### src/rtl/time_alarm_datapath.sv
// Purpose : Clock/alarm datapath. Keeps running time HH:MM:SS from a 1 Hz tick, holds alarm HH:MM
//           and an edit buffer stepped by auto-repeating hour/minute increment levels, drives the
//           display mux and a registered alarm-match flag.
// Latency : display outputs are combinational from state; loads/increments land on the next edge;
//           alarm_match_o is registered (one cycle after the compared state).
// Backpr. : none; all strobes are consumed in the cycle they are presented.
// Ports   : clk_i, rst_ni (async active-low), sec_tick_i, show_time_i, show_alarm_i, load_time_i,
//           load_alarm_i, increment_hour_i, increment_min_i, alarm_on_i ->
//           disp_hour_o[4:0], disp_min_o[5:0], disp_sec_o[5:0], alarm_match_o
module time_alarm_datapath #(
    parameter int HOLD_CYCLES   = 1000,
    parameter int REPEAT_CYCLES = 250
) (
    input  logic       clk_i,
    input  logic       rst_ni,
    input  logic       sec_tick_i,
    input  logic       show_time_i,
    input  logic       show_alarm_i,
    input  logic       load_time_i,
    input  logic       load_alarm_i,
    input  logic       increment_hour_i,
    input  logic       increment_min_i,
    input  logic       alarm_on_i,
    output logic [4:0] disp_hour_o,
    output logic [5:0] disp_min_o,
    output logic [5:0] disp_sec_o,
    output logic       alarm_match_o
);

    // The repeat counter never exceeds max(HOLD_CYCLES, REPEAT_CYCLES) - 1.
    localparam int MAXC = (HOLD_CYCLES > REPEAT_CYCLES) ? HOLD_CYCLES : REPEAT_CYCLES;
    localparam int CW   = (MAXC > 1) ? $clog2(MAXC) : 1;
    localparam logic [CW-1:0] HOLD_LAST = CW'(HOLD_CYCLES - 1);
    localparam logic [CW-1:0] REP_LAST  = CW'(REPEAT_CYCLES - 1);

    localparam logic [4:0] HR_MAX  = 5'd23;
    localparam logic [5:0] MIN_MAX = 6'd59;
    localparam logic [5:0] SEC_MAX = 6'd59;

    // Running time
    logic [4:0] t_hr_q,  t_hr_d;
    logic [5:0] t_min_q, t_min_d;
    logic [5:0] t_sec_q, t_sec_d;

    // Alarm setting
    logic [4:0] a_hr_q,  a_hr_d;
    logic [5:0] a_min_q, a_min_d;

    // Edit buffer
    logic [4:0] e_hr_q,  e_hr_d;
    logic [5:0] e_min_q, e_min_d;

    logic alarm_match_q, alarm_match_d;

    // Auto-repeat generators; index 1 = hour field, index 0 = minute field.
    logic [1:0]         inc_lvl;
    logic [1:0]         inc_prev_q;
    logic [1:0][CW-1:0] rep_cnt_q, rep_cnt_d;
    logic [1:0]         rep_ph_q,  rep_ph_d;   // 0: waiting for hold delay, 1: repeating
    logic [1:0]         inc_pulse;

    assign inc_lvl = {increment_hour_i, increment_min_i};

    // ------------------------------------------------------------------
    // Auto-repeat: pulse on the rising edge of the level, again after
    // HOLD_CYCLES-1 further cycles, then every REPEAT_CYCLES while held.
    // Releasing the level clears the counter and phase.
    // ------------------------------------------------------------------
    always_comb begin
        rep_cnt_d = rep_cnt_q;
        rep_ph_d  = rep_ph_q;
        inc_pulse = 2'b00;
        for (int i = 0; i < 2; i++) begin
            if (!inc_lvl[i]) begin
                rep_cnt_d[i] = '0;
                rep_ph_d[i]  = 1'b0;
            end else begin
                if (!inc_prev_q[i]) begin
                    inc_pulse[i] = 1'b1;
                end
                if (!rep_ph_q[i]) begin
                    if (rep_cnt_q[i] == HOLD_LAST) begin
                        inc_pulse[i] = 1'b1;
                        rep_cnt_d[i] = '0;
                        rep_ph_d[i]  = 1'b1;
                    end else begin
                        rep_cnt_d[i] = rep_cnt_q[i] + CW'(1);
                    end
                end else begin
                    if (rep_cnt_q[i] == REP_LAST) begin
                        inc_pulse[i] = 1'b1;
                        rep_cnt_d[i] = '0;
                    end else begin
                        rep_cnt_d[i] = rep_cnt_q[i] + CW'(1);
                    end
                end
            end
        end
    end

    // ------------------------------------------------------------------
    // Running time: a load replaces the time and swallows a same-cycle tick.
    // ------------------------------------------------------------------
    always_comb begin
        t_hr_d  = t_hr_q;
        t_min_d = t_min_q;
        t_sec_d = t_sec_q;
        if (load_time_i) begin
            t_hr_d  = e_hr_q;
            t_min_d = e_min_q;
            t_sec_d = '0;
        end else if (sec_tick_i) begin
            if (t_sec_q == SEC_MAX) begin
                t_sec_d = '0;
                if (t_min_q == MIN_MAX) begin
                    t_min_d = '0;
                    t_hr_d  = (t_hr_q == HR_MAX) ? 5'd0 : t_hr_q + 5'd1;
                end else begin
                    t_min_d = t_min_q + 6'd1;
                end
            end else begin
                t_sec_d = t_sec_q + 6'd1;
            end
        end
    end

    // ------------------------------------------------------------------
    // Alarm setting: independent of load_time, both may happen together.
    // ------------------------------------------------------------------
    always_comb begin
        a_hr_d  = a_hr_q;
        a_min_d = a_min_q;
        if (load_alarm_i) begin
            a_hr_d  = e_hr_q;
            a_min_d = e_min_q;
        end
    end

    // ------------------------------------------------------------------
    // Edit buffer: show_time tracks the time, show_alarm copies the alarm,
    // otherwise increment pulses step each field without carry.
    // ------------------------------------------------------------------
    always_comb begin
        e_hr_d  = e_hr_q;
        e_min_d = e_min_q;
        if (show_time_i) begin
            e_hr_d  = t_hr_q;
            e_min_d = t_min_q;
        end else if (show_alarm_i) begin
            e_hr_d  = a_hr_q;
            e_min_d = a_min_q;
        end else begin
            if (inc_pulse[1]) begin
                e_hr_d = (e_hr_q == HR_MAX) ? 5'd0 : e_hr_q + 5'd1;
            end
            if (inc_pulse[0]) begin
                e_min_d = (e_min_q == MIN_MAX) ? 6'd0 : e_min_q + 6'd1;
            end
        end
    end

    // Compares the current registers, so the flag trails the time by one cycle.
    assign alarm_match_d = alarm_on_i && (t_hr_q == a_hr_q) && (t_min_q == a_min_q);

    always_ff @(posedge clk_i or negedge rst_ni) begin
        if (!rst_ni) begin
            t_hr_q        <= '0;
            t_min_q       <= '0;
            t_sec_q       <= '0;
            a_hr_q        <= '0;
            a_min_q       <= '0;
            e_hr_q        <= '0;
            e_min_q       <= '0;
            alarm_match_q <= 1'b0;
            inc_prev_q    <= '0;
            rep_cnt_q     <= '0;
            rep_ph_q      <= '0;
        end else begin
            t_hr_q        <= t_hr_d;
            t_min_q       <= t_min_d;
            t_sec_q       <= t_sec_d;
            a_hr_q        <= a_hr_d;
            a_min_q       <= a_min_d;
            e_hr_q        <= e_hr_d;
            e_min_q       <= e_min_d;
            alarm_match_q <= alarm_match_d;
            inc_prev_q    <= inc_lvl;
            rep_cnt_q     <= rep_cnt_d;
            rep_ph_q      <= rep_ph_d;
        end
    end

    // ------------------------------------------------------------------
    // Display mux: alarm view has priority over time view; with neither
    // selected the edit buffer is shown so edits are visible live.
    // ------------------------------------------------------------------
    always_comb begin
        disp_hour_o = e_hr_q;
        disp_min_o  = e_min_q;
        if (show_alarm_i) begin
            disp_hour_o = a_hr_q;
            disp_min_o  = a_min_q;
        end else if (show_time_i) begin
            disp_hour_o = t_hr_q;
            disp_min_o  = t_min_q;
        end
    end

    assign disp_sec_o    = t_sec_q;
    assign alarm_match_o = alarm_match_q;

endmodule

### config.mk
export PLATFORM = asap7
export DESIGN_NAME = time_alarm_datapath
export DESIGN_NICKNAME = d
export VERILOG_FILES = /design/src/rtl/time_alarm_datapath.sv
export SDC_FILE = /design/constraint.sdc
export NUM_CORES = 1
export LEC_CHECK = 0
export BUFFER_PORTS_ARGS = -buffer_cell BUFx2_ASAP7_75t_R
export CAP_MARGIN = 0
export CORE_MARGIN = 2
export CORE_UTILIZATION = 60
export CORNER = TC
export DETAILED_ROUTE_END_ITERATION = 6
export GPL_TIMING_DRIVEN = 0
export PLACE_DENSITY = 0.81
export SLEW_MARGIN = 15
export SYNTH_ARGS = -nofsm -noshare
export SYNTH_HDL_FRONTEND = slang
export SYNTH_SLANG_ARGS = --single-unit
### constraint.sdc
# times in ps, capacitances in fF
create_clock -name clk_i -period 390 [get_ports clk_i]
set_input_delay 19.5 -clock clk_i [delete_from_list [all_inputs] [get_ports clk_i]]
set_output_delay 19.5 -clock clk_i [all_outputs]
set_load 5 [all_outputs]
### asap7_excerpts/config.mk
# Excerpt of asap7/config.mk
# The design's config.mk overrides what is set with ?=.
export DONT_USE_CELLS          = *x1p*_ASAP7* *xp*_ASAP7*
export DONT_USE_CELLS          += SDF* ICG*
export PLACE_DENSITY ?= 0.60
export MIN_ROUTING_LAYER       ?= M2
export MIN_CLK_ROUTING_LAYER   ?= M4
export MAX_ROUTING_LAYER       ?= M7
### asap7_excerpts/tech.lef
# Excerpt of asap7/lef/asap7_tech_1x_201209.lef
LAYER M1
  TYPE ROUTING ;
  DIRECTION VERTICAL ;
  PITCH 0.036 ;
  WIDTH 0.018 ;
END M1
LAYER M2
  TYPE ROUTING ;
  DIRECTION HORIZONTAL ;
  WIDTH 0.018 ;
  PITCH 0.045 0.036 ;
END M2
LAYER M3
  TYPE ROUTING ;
  DIRECTION VERTICAL ;
  PITCH 0.036 ;
  WIDTH 0.018 ;
END M3
LAYER M4
  TYPE ROUTING ;
  DIRECTION HORIZONTAL ;
  PITCH 0.048 ;
  WIDTH 0.024 ;
END M4
LAYER M5
  TYPE ROUTING ;
  DIRECTION VERTICAL ;
  PITCH 0.048 ;
  WIDTH 0.024 ;
END M5
LAYER M6
  TYPE ROUTING ;
  DIRECTION HORIZONTAL ;
  PITCH 0.064 ;
  WIDTH 0.032 ;
END M6
LAYER M7
  TYPE ROUTING ;
  DIRECTION VERTICAL ;
  PITCH 0.064 ;
  WIDTH 0.032 ;
  TYPE ROUTING ;
  DIRECTION VERTICAL ;
END M7
# Excerpt of asap7/lef/asap7sc7p5t_28_R_1x_220121a.lef
SITE asap7sc7p5t
  CLASS CORE ;
  SIZE 0.054 BY 0.270 ;
END asap7sc7p5t
### asap7_excerpts/setRC.tcl
# Excerpt of asap7/setRC.tcl
# Resistance in kohm and capacitance in fF, per um of wire. Final timing uses extracted values instead.
set_layer_rc -layer M2 -resistance 4.62311E-02 -capacitance 1.84542E-01
set_layer_rc -layer M3 -resistance 3.63251E-02 -capacitance 1.53955E-01
set_layer_rc -layer M4 -resistance 2.03083E-02 -capacitance 1.89434E-01
set_layer_rc -layer M5 -resistance 1.93005E-02 -capacitance 1.71593E-01
set_layer_rc -layer M6 -resistance 1.18619E-02 -capacitance 1.76146E-01
set_layer_rc -layer M7 -resistance 1.25311E-02 -capacitance 1.47030E-01
set_wire_rc -signal -resistance 3.23151E-02 -capacitance 1.73323E-01
set_wire_rc -clock -resistance 5.13971E-02 -capacitance 1.44549E-01
### asap7_excerpts/cells.lib
/* Parts of the Liberty data used for synthesis and timing (excerpt, values as in the source).
   Cells: for some kinds of gate, the type with the most instances after synthesis. It also covers
   part of the worst setup path after layout. Some of that path's arcs have their delay table, in
   full. Of an arc's conditions, only those that set its delay on the path are kept. Further tables
   are examples, with their first few index points only. All files have the units and conditions of
   the first. Other cells, attributes and tables are omitted. */
/* asap7/lib/NLDM/asap7sc7p5t_INVBUF_RVT_TT_nldm_220122.lib.gz */
library (asap7sc7p5t_INVBUF_RVT_TT_nldm_211120) {
  delay_model : table_lookup;
  capacitive_load_unit (1,ff);
  leakage_power_unit : "1pW";
  time_unit : "1ps";
  voltage_unit : "1V";
  nom_temperature : 25;
  nom_voltage : 0.7;
  operating_conditions (PVT_0P7V_25C) {
    process : 1;
    temperature : 25;
    voltage : 0.7;
  }
  cell (INVx1_ASAP7_75t_R) {
    area : 0.04374;
    leakage_power () {
      value : 51.1588;
    }
    pin (Y) {
      direction : output;
      function : "!A";
      max_capacitance : 46.08;
    }
    pin (A) {
      direction : input;
      capacitance : 0.619928;
    }
  }
}
/* asap7/lib/NLDM/asap7sc7p5t_OA_RVT_TT_nldm_211120.lib.gz */
library (asap7sc7p5t_OA_RVT_TT_nldm_211120) {
  lu_table_template (delay_template_7x7_x1) {
    variable_1 : input_net_transition;
    variable_2 : total_output_net_capacitance;
  }
  cell (OA21x2_ASAP7_75t_R) {
    area : 0.10206;
    leakage_power () {
      value : 177.822;
    }
    pin (Y) {
      direction : output;
      function : "(A1 * B) + (A2 * B)";
      max_capacitance : 92.16;
    }
    pin (A1) {
      direction : input;
      capacitance : 0.554684;
    }
    pin (A2) {
      direction : input;
      capacitance : 0.584891;
    }
    pin (B) {
      direction : input;
      capacitance : 0.572654;
    }
  }
  cell (OA221x2_ASAP7_75t_R) {
    area : 0.23328;
    pin (Y) {
      direction : output;
      function : "(A1 * B1 * C) + (A1 * B2 * C) + (A2 * B1 * C) + (A2 * B2 * C)";
      max_capacitance : 92.16;
      timing () {
        related_pin : "A1";
        timing_sense : positive_unate;
        timing_type : combinational;
        when : "(!A2 * B1 * B2 * C)";
        cell_fall (delay_template_7x7_x1) {
          index_1 ("5, 10, 20, 40, 80, 160, 320");
          index_2 ("1.44, 2.88, 5.76, 11.52, 23.04, 46.08, 92.16");
          values ( \
            "35.9934, 39.9001, 46.1439, 56.656, 76.0891, 113.893, 189.014", \
            "37.2305, 41.1418, 47.3783, 57.9166, 77.3531, 115.152, 190.271", \
            "39.7521, 43.65, 49.902, 60.5158, 79.9469, 117.757, 192.881", \
            "44.8731, 48.7576, 54.9777, 65.5745, 85.0083, 122.8, 197.911", \
            "54.1672, 58.1929, 64.5507, 75.2458, 94.7435, 132.545, 207.647", \
            "68.8497, 73.1254, 79.7427, 90.6644, 110.283, 148.248, 223.362", \
            "91.2731, 95.965, 102.99, 114.432, 134.3, 172.308, 247.465" \
          );
        }
      }
    }
    pin (A1) {
      direction : input;
      capacitance : 0.866054;
    }
    pin (A2) {
      direction : input;
      capacitance : 0.928107;
    }
    pin (B1) {
      direction : input;
      capacitance : 0.847594;
    }
    pin (B2) {
      direction : input;
      capacitance : 0.912555;
    }
    pin (C) {
      direction : input;
      capacitance : 0.898124;
    }
  }
}
/* asap7/lib/NLDM/asap7sc7p5t_SEQ_RVT_TT_nldm_220123.lib */
library (asap7sc7p5t_SEQ_RVT_TT_nldm_220123) {
  power_lut_template (passive_power_template_7x1) {
    variable_1 : input_transition_time;
  }
  cell (DFFASRHQNx1_ASAP7_75t_R) {
    area : 0.37908;
    leakage_power () {
      value : 288.555;
    }
    pin (QN) {
      direction : output;
      function : "IQN";
      max_capacitance : 46.08;
    }
    pin (CLK) {
      direction : input;
      capacitance : 0.462899;
      internal_power () {
        when : "(!D * !RESETN * !SETN * !QN)";
        rise_power (passive_power_template_7x1) {
          index_1 ("5, 10");
          values ( \
            "0.267014, 0.264108" \
          );
        }
      }
    }
    pin (D) {
      direction : input;
      capacitance : 0.561679;
    }
    pin (RESETN) {
      direction : input;
      capacitance : 0.73979;
    }
    pin (SETN) {
      direction : input;
      capacitance : 1.07945;
    }
    ff (IQN,IQNN) {
      clear : "!SETN";
      clocked_on : "CLK";
      next_state : "!D";
      preset : "!RESETN";
    }
  }
}
/* asap7/lib/NLDM/asap7sc7p5t_SIMPLE_RVT_TT_nldm_211120.lib.gz */
library (asap7sc7p5t_SIMPLE_RVT_TT_nldm_211120) {
  lu_table_template (delay_template_7x7_x1) {
    variable_1 : input_net_transition;
    variable_2 : total_output_net_capacitance;
  }
  cell (NAND2x1_ASAP7_75t_R) {
    area : 0.08748;
    leakage_power () {
      value : 91.2355;
    }
    pin (Y) {
      direction : output;
      function : "(!A) + (!B)";
      max_capacitance : 46.08;
      timing () {
        related_pin : "B";
        timing_sense : negative_unate;
        timing_type : combinational;
        cell_rise (delay_template_7x7_x1) {
          index_1 ("5, 10, 20, 40, 80, 160, 320");
          index_2 ("0.72, 1.44, 2.88, 5.76, 11.52, 23.04, 46.08");
          values ( \
            "8.419, 11.4826, 17.3441, 28.825, 51.5979, 97.0323, 187.847", \
            "10.162, 13.1686, 19.0423, 30.5922, 53.3917, 98.8044, 189.635", \
            "13.3084, 16.7799, 22.6515, 34.1504, 57.0868, 102.469, 193.251", \
            "17.7759, 22.5123, 29.8862, 41.8162, 64.6018, 110.272, 200.694", \
            "24.1527, 30.6965, 40.686, 55.8825, 79.3889, 124.63, 215.237", \
            "33.4962, 42.2914, 56.0224, 77.1194, 108.249, 155.287, 246.146", \
            "47.5216, 58.9688, 78.0247, 106.629, 149.89, 212.137, 307.112" \
          );
        }
      }
    }
    pin (A) {
      direction : input;
      capacitance : 0.990183;
    }
    pin (B) {
      direction : input;
      capacitance : 0.990331;
    }
  }
  cell (OR4x1_ASAP7_75t_R) {
    area : 0.10206;
    pin (Y) {
      direction : output;
      function : "(A) + (B) + (C) + (D)";
      max_capacitance : 46.08;
      timing () {
        related_pin : "C";
        timing_sense : positive_unate;
        timing_type : combinational;
        cell_fall (delay_template_7x7_x1) {
          index_1 ("5, 10, 20, 40, 80, 160, 320");
          index_2 ("0.72, 1.44, 2.88, 5.76, 11.52, 23.04, 46.08");
          values ( \
            "35.9731, 40.037, 46.6531, 57.6871, 77.3839, 115.103, 189.812", \
            "37.0221, 41.0928, 47.6996, 58.7343, 78.4318, 116.153, 190.878", \
            "39.0437, 43.1296, 49.7185, 60.7637, 80.4681, 118.192, 192.902", \
            "42.902, 46.9748, 53.553, 64.5761, 84.3151, 121.999, 196.723", \
            "48.9047, 53.1594, 59.9944, 71.2785, 91.1183, 128.847, 203.599", \
            "57.799, 62.252, 69.3914, 80.9664, 101.113, 139.253, 214.079", \
            "72.4638, 77.395, 85.0351, 97.0847, 117.632, 155.857, 231.049" \
          );
        }
      }
    }
    pin (A) {
      direction : input;
      capacitance : 0.596175;
    }
    pin (B) {
      direction : input;
      capacitance : 0.551855;
    }
    pin (C) {
      direction : input;
      capacitance : 0.547777;
    }
    pin (D) {
      direction : input;
      capacitance : 0.567232;
    }
  }
}
**After elaboration in Yosys (flattened, before gate mapping)**

Cells that the tools add are included.

- Register bits: 64
- Output and inout port bits: 18
- Bits of input ports: 10
- Logic and storage cells: 87

- Add/sub/neg operators: 7
- Eq/ne operators: 11
- Reduce and logical (&&, ||, !) cells: 9
- Muxes and demuxes: 48

Operators by type and width:

| cell | number |
|---|---|
| 10-bit 2-to-1 mux | 8 |
| 6-bit 2-to-1 mux | 13 |
| 5-bit 2-to-1 mux | 11 |
| 10-bit by 1-bit adder with 10-bit output, second input constant | 2 |
| 10-bit equality test, second input constant | 2 |
| 10-bit by 8-bit equality test with 1-bit output, second input constant | 2 |
| 6-bit by 1-bit adder with 6-bit output, second input constant | 3 |
| 6-bit equality test, second input constant | 3 |
| 1-bit 2-to-1 mux | 16 |
| 5-bit by 1-bit adder with 5-bit output, second input constant | 2 |
| 5-bit equality test, second input constant | 2 |
| 6-bit equality test | 1 |
| 2-bit nonzero test | 3 |
| 3-bit nonzero test | 2 |
| 5-bit equality test | 1 |
| 3-bit AND reduction | 1 |
| 1-bit logical AND | 2 |
| 2-bit AND reduction | 1 |

**Logic depth before layout (Yosys ltp)**

- Depth after elaboration: 7
- Gate-level depth with buffers: 6

**Worst setup path after synthesis**

Ideal clock, no wire load.

- Path type: register -> register
- Start point: reg rep_cnt_q[1] (netlist name)
- End point: reg e_min_q[0]
- Data required time: 381.5 ps
- Cell stages (with the launch flop): 6
- Slack: 103.2 ps
- Arrival time: 278.3 ps
- Period minus slack after synthesis: 286.8 ps
- Buffers on the path: 0
- Library setup time: 8.5 ps
- Cells stage by stage: DFFASRHQNx1 -> OR4x1 -> OR4x1 -> OA221x2 -> OR3x1 -> OA211x2

- Cells in the longest elaborated chain, start to end: 5
- Elaborated cells on any way between the ends: 7

RTL lines:

| what | line | RTL |
|---|---|---|
| from (decl) | 58 | `logic [1:0][CW-1:0] rep_cnt_q, rep_cnt_d;` |
| from (signal assigned) | 188 | `rep_cnt_q <= rep_cnt_d;` |
| 10-bit equality test or 10-bit by 8-bit equality test with 1-bit output (tied branches) | 82, 90 |  |
| 1-bit 2-to-1 mux, on equally long branches | 82, 90 |  |
| 1-bit 2-to-1 mux (*) | 81 | `if (!rep_ph_q[i]) begin` |
| 1-bit 2-to-1 mux (*) | 74 | `if (!inc_lvl[i]) begin` |
| 3-bit nonzero test (no line) (*) | - |  |
| to (signal assigned) | 185 | `e_min_q <= e_min_d;` |
| to (decl) | 51 | `logic [5:0] e_min_q, e_min_d;` |

Mark *: on every way between the ends. The rest lies on a longest branch, timed or not.
A chain may end at the register's enable or synchronous reset.

**Final worst setup path**

- Start point: reg rep_cnt_q[1] (netlist name)
- End point: reg e_min_q[5]

The elaborated chain is that of the path after synthesis.

**Cells and area after synthesis, for the excerpt's cell types**

Cells by type:

| library cell | number | area (um^2) |
|---|---|---|
| DFFASRHQNx1 | 64 | 24.261 |
| INVx1 | 50 | 2.187 |
| NAND2x1 | 47 | 4.112 |
| OA21x2 | 34 | 3.470 |
| OR4x1 | 7 | 0.714 |
| OA221x2 | 1 | 0.233 |
| types not in the excerpt (30) | 232 | 24.830 |
| all cells | 435 | 59.807 |

**Cell delays on the worst setup path of the routed design**

With extracted wires. A load is pins plus wire; the timer also models wire resistance, so a delay can differ from the table's value at that load.

- Path type: register -> register
- Clock arrival at the launching flip-flop: 64.5 ps

Arc by arc:

| library cell | pins | transitions | input wire delay (ps) | input transition (ps) | output load (fF) | cell delay (ps) |
|---|---|---|---|---|---|---|
| DFFASRHQNx1 | CLK to QN | rise to fall | 0.0 | 38.1 | 5.26 | 88.2 |
| OR4x1 | C to Y | fall to fall | 0.7 | 55.7 | 0.76 | 45.5 |
| OR4x1 | D to Y | fall to fall | 0.1 | 14.7 | 2.68 | 48.2 |
| OA221x2 | A1 to Y | fall to fall | 0.3 | 28.3 | 6.56 | 53.0 |
| NAND2x1 | B to Y | fall to rise | 0.8 | 32.3 | 4.09 | 31.9 |
| OA21x2 | A2 to Y | rise to rise | 0.4 | 47.3 | 0.74 | 29.9 |

- Arrival time: 363.3 ps
- Data required time: 437.1 ps
- Slack: 73.8 ps

==> reports/metrics.csv <==
metric;value;unit
top cells by area, synth;DFFASRHQNx1 (41%), NAND2x1 (6.9%), OA21x2 (5.8%), AO21x1 (4.7%), XNOR2x2 (4.3%);
diode count;0;
Leakage;45.67;nW
Clock Sinks;64;
largest net degree at the start of global routing;28;
cell count after placement;599;
drt first pass iters;4;
grt M3 use;16.14;%
most numerous cell in the Yosys netlist;DFFASRHQNx1;
worst-margin pin slew;87.22;ps
Max Slew Vio Count;0;
DIE AREA;195.5;um^2
area grow syn2layout;16.68;%
PD cells;7550;mW/mm^2
Ports;28;
Area after DPL;67.18;um^2
synthesized cell area;59.81;um^2
DR vias;4560;
total wire length;1247;um
top cells by count, synth;DFFASRHQNx1 (64), INVx1 (50), NAND2x1 (47), OA21x2 (34), AO21x1 (32);
Startpoint Class;register;
yosys warns;1;
DR iter-0 viols;129;
Critical Path Source;rep_cnt_q[1];
grt peak-use layer;M2;
H-tree depth;3;
Post-synth top flop;DFFASRHQNx1;
sequential fraction of the synthesis area;40.57;%
Final nets;563;
CTS Buf Count;9;
critical path fanouts, max;8;
outcome;complete, no violations;
Final Hold Viols;0;
RSZ-0062 raised after global routing;false;
Tot GR Track Use;7.847;%
core box area;96.05;um^2
Req. time, crit path;437;ps
Finish-stage setup viols;0;
final worst path period share;81.07;%
average wire per standard cell;1.979;um
arrival time at the worst endpoint;363;ps
synthesized area per cell;0.1375;um^2
fin crit period;316.2;ps
setup_tns;0;ps
CP Class;reg2reg;
hold path depth;4;
Die Width;13.98;um
number of max-cap violations;0;
R2R Setup Slk;74;ps
Syn Inst Count;435;
M2 WL;441;um
vias in the first global route;4296;
reg2reg path depth;5;
Clk pin slew, worst setup/hold paths;38;ps
Unique masters post-synth;36;
first-pass GRT wire length;2032;um
clock skew;6.652;ps
M2 Usage GRT;17.80;%
Initial Util;62.26;%
Seq cells post-synth;64;
Yosys top cell area share;40.57;%
final instance area;69.78;um^2
Async SR Flop Fraction;100.0;%
ratio of cells with drive above 1 in the final layout;33.15;%
chip height;13.98;um
DRC errors left;0;
Worst Setup End Kind;register;
CTS root buffer;BUFx2;
Peak VDD IR;2.729;mV
leading area contributor after synthesis;DFFASRHQNx1;
Via-to-Cell Ratio;7.238;
worst-skew pair later-pin latency;65;ps
Cell Rows;36;
reg-to-reg startpoint;rep_cnt_q[1];
HP Class;in2reg;
Final GP Congestion;0.5995;
PortBufs;27;
post_cts resized;0;
Slew HR;72.74;%
Peak Freq;3163;MHz
DR WL M4;139;um
gr ovfl total;0;
deepest clock path buffer count;2;
M3 WL;634;um
DP HPWL;939;um
M4 global-route usage;1.839;%
HP Start;load_time_i;
Final ANT Viol Nets;0;
CTS tree;built;
fin cells;630;
## state kept, by name, indices dropped and copies added, names as in the netlist
register / flops
a_hr_q: 5
rep_cnt_q: 20
a_min_q: 6
disp_sec_o: 6
t_hr_q: 5
e_min_q: 6
rep_ph_q: 2
alarm_match_o: 1
t_min_q: 6
e_hr_q: 5
inc_prev_q: 2
## layout make-up
cell class / count / area (um^2)
tie: 64 / 2.799
clock buffer: 11 / 1.035
clock inverter: 5 / 0.4666
inverter: 50 / 2.187
sequential: 64 / 24.26
buffer: 25 / 1.895
tap: 72 / 2.100
fill: 514 / 26.27
multi-input combinational: 295 / 31.42
timing repair buffer: 44 / 3.616
## critical path: stages (launching register included)
cell and delay (ps):
DFFASRHQNx1 88, OR4x1 45, OR4x1 48, OA221x2 53, NAND2x1 32, OA21x2 30
## per-layer routing
metal	part of all wire (%)	vias up
M6	0.080	0
M7	0	-
M5	2.5	2
M4	11	38
M1	-	1688
M3	51	326
M2	35	2506
## final timing paths
check | to
worst max-delay path | e_min_q[5]
worst min-delay path | t_hr_q[1]
worst max register to register | e_min_q[5]
worst min register to register | rep_ph_q[1]
max in group asynchronous | a_hr_q[0]
min in group asynchronous | rep_cnt_q[3]
## power by group
part           leakage [nW]  switching, mW  internal, mW  total (mW)
registers              10.6         0.0275         0.173       0.200
clock network          1.72         0.0785        0.0495       0.128
logic                  33.4          0.102        0.0968       0.199
total                  45.7          0.208         0.319       0.527
## cells in the final DEF (no fill, tap or decap), drive strengths merged
cell type,instances
BUF,80
DFFASRHQN,64
TIEHI,64
INV,55
NAND2,47
OA21,34
AO21,32
AND3,26
OR3,20
XNOR2,16
AND2,13
OA211,12
OR2,11
OR5,10
NOR2,10
AOI21,9
OAI21,8
OR4,7
AO221,6
XOR2,4
AND4,4
OAI22,4
OA31,4
AND5,4
NAND3,2
OA22,2
AO32,2
AOI22,2
OA222,1
AO22,1
AOI221,1
NOR3,1
OA221,1
OA33,1
## cell families (layout without fill, tap and decap cells)
kind of cell           count (synthesis)  count (layout)  synth area share, %
AO/OA/AOI/OAI                        120             120                22.89
XOR/XNOR                              20              20                5.363
buffers and inverters                 75             135                6.826
flip-flops                            64              64                40.57
other                                  1              64              0.07314
AND/OR/NAND/NOR                      155             155                24.28
## what timing repair did
item | CTS | global route
hold buffers | 15 | 0
setup buffers | 0 | 0
endpoints found under the hold margin | 38 | 0
## per-stage QoR
| step | power (mW) | utilization [%] | worst slack (ps) | hold WS (ps) |
|---|---|---|---|---|
| after CTS | 0.5270 | 72.65 | 74.53 | 2.487 |
| after floorplan | 0.3629 | - | 103.2 | -1.663 |
| after global placement | 0.3950 | 69.37 | 87.24 | 33.12 |
| after global routing | 0.5454 | 72.65 | 65.87 | 0.03280 |
| final | 0.5268 | 72.65 | 73.82 | 4.267 |
| after detailed placement | 0.3994 | 69.95 | 86.75 | 33.67 |
Power figures use the tool's default switching activity.
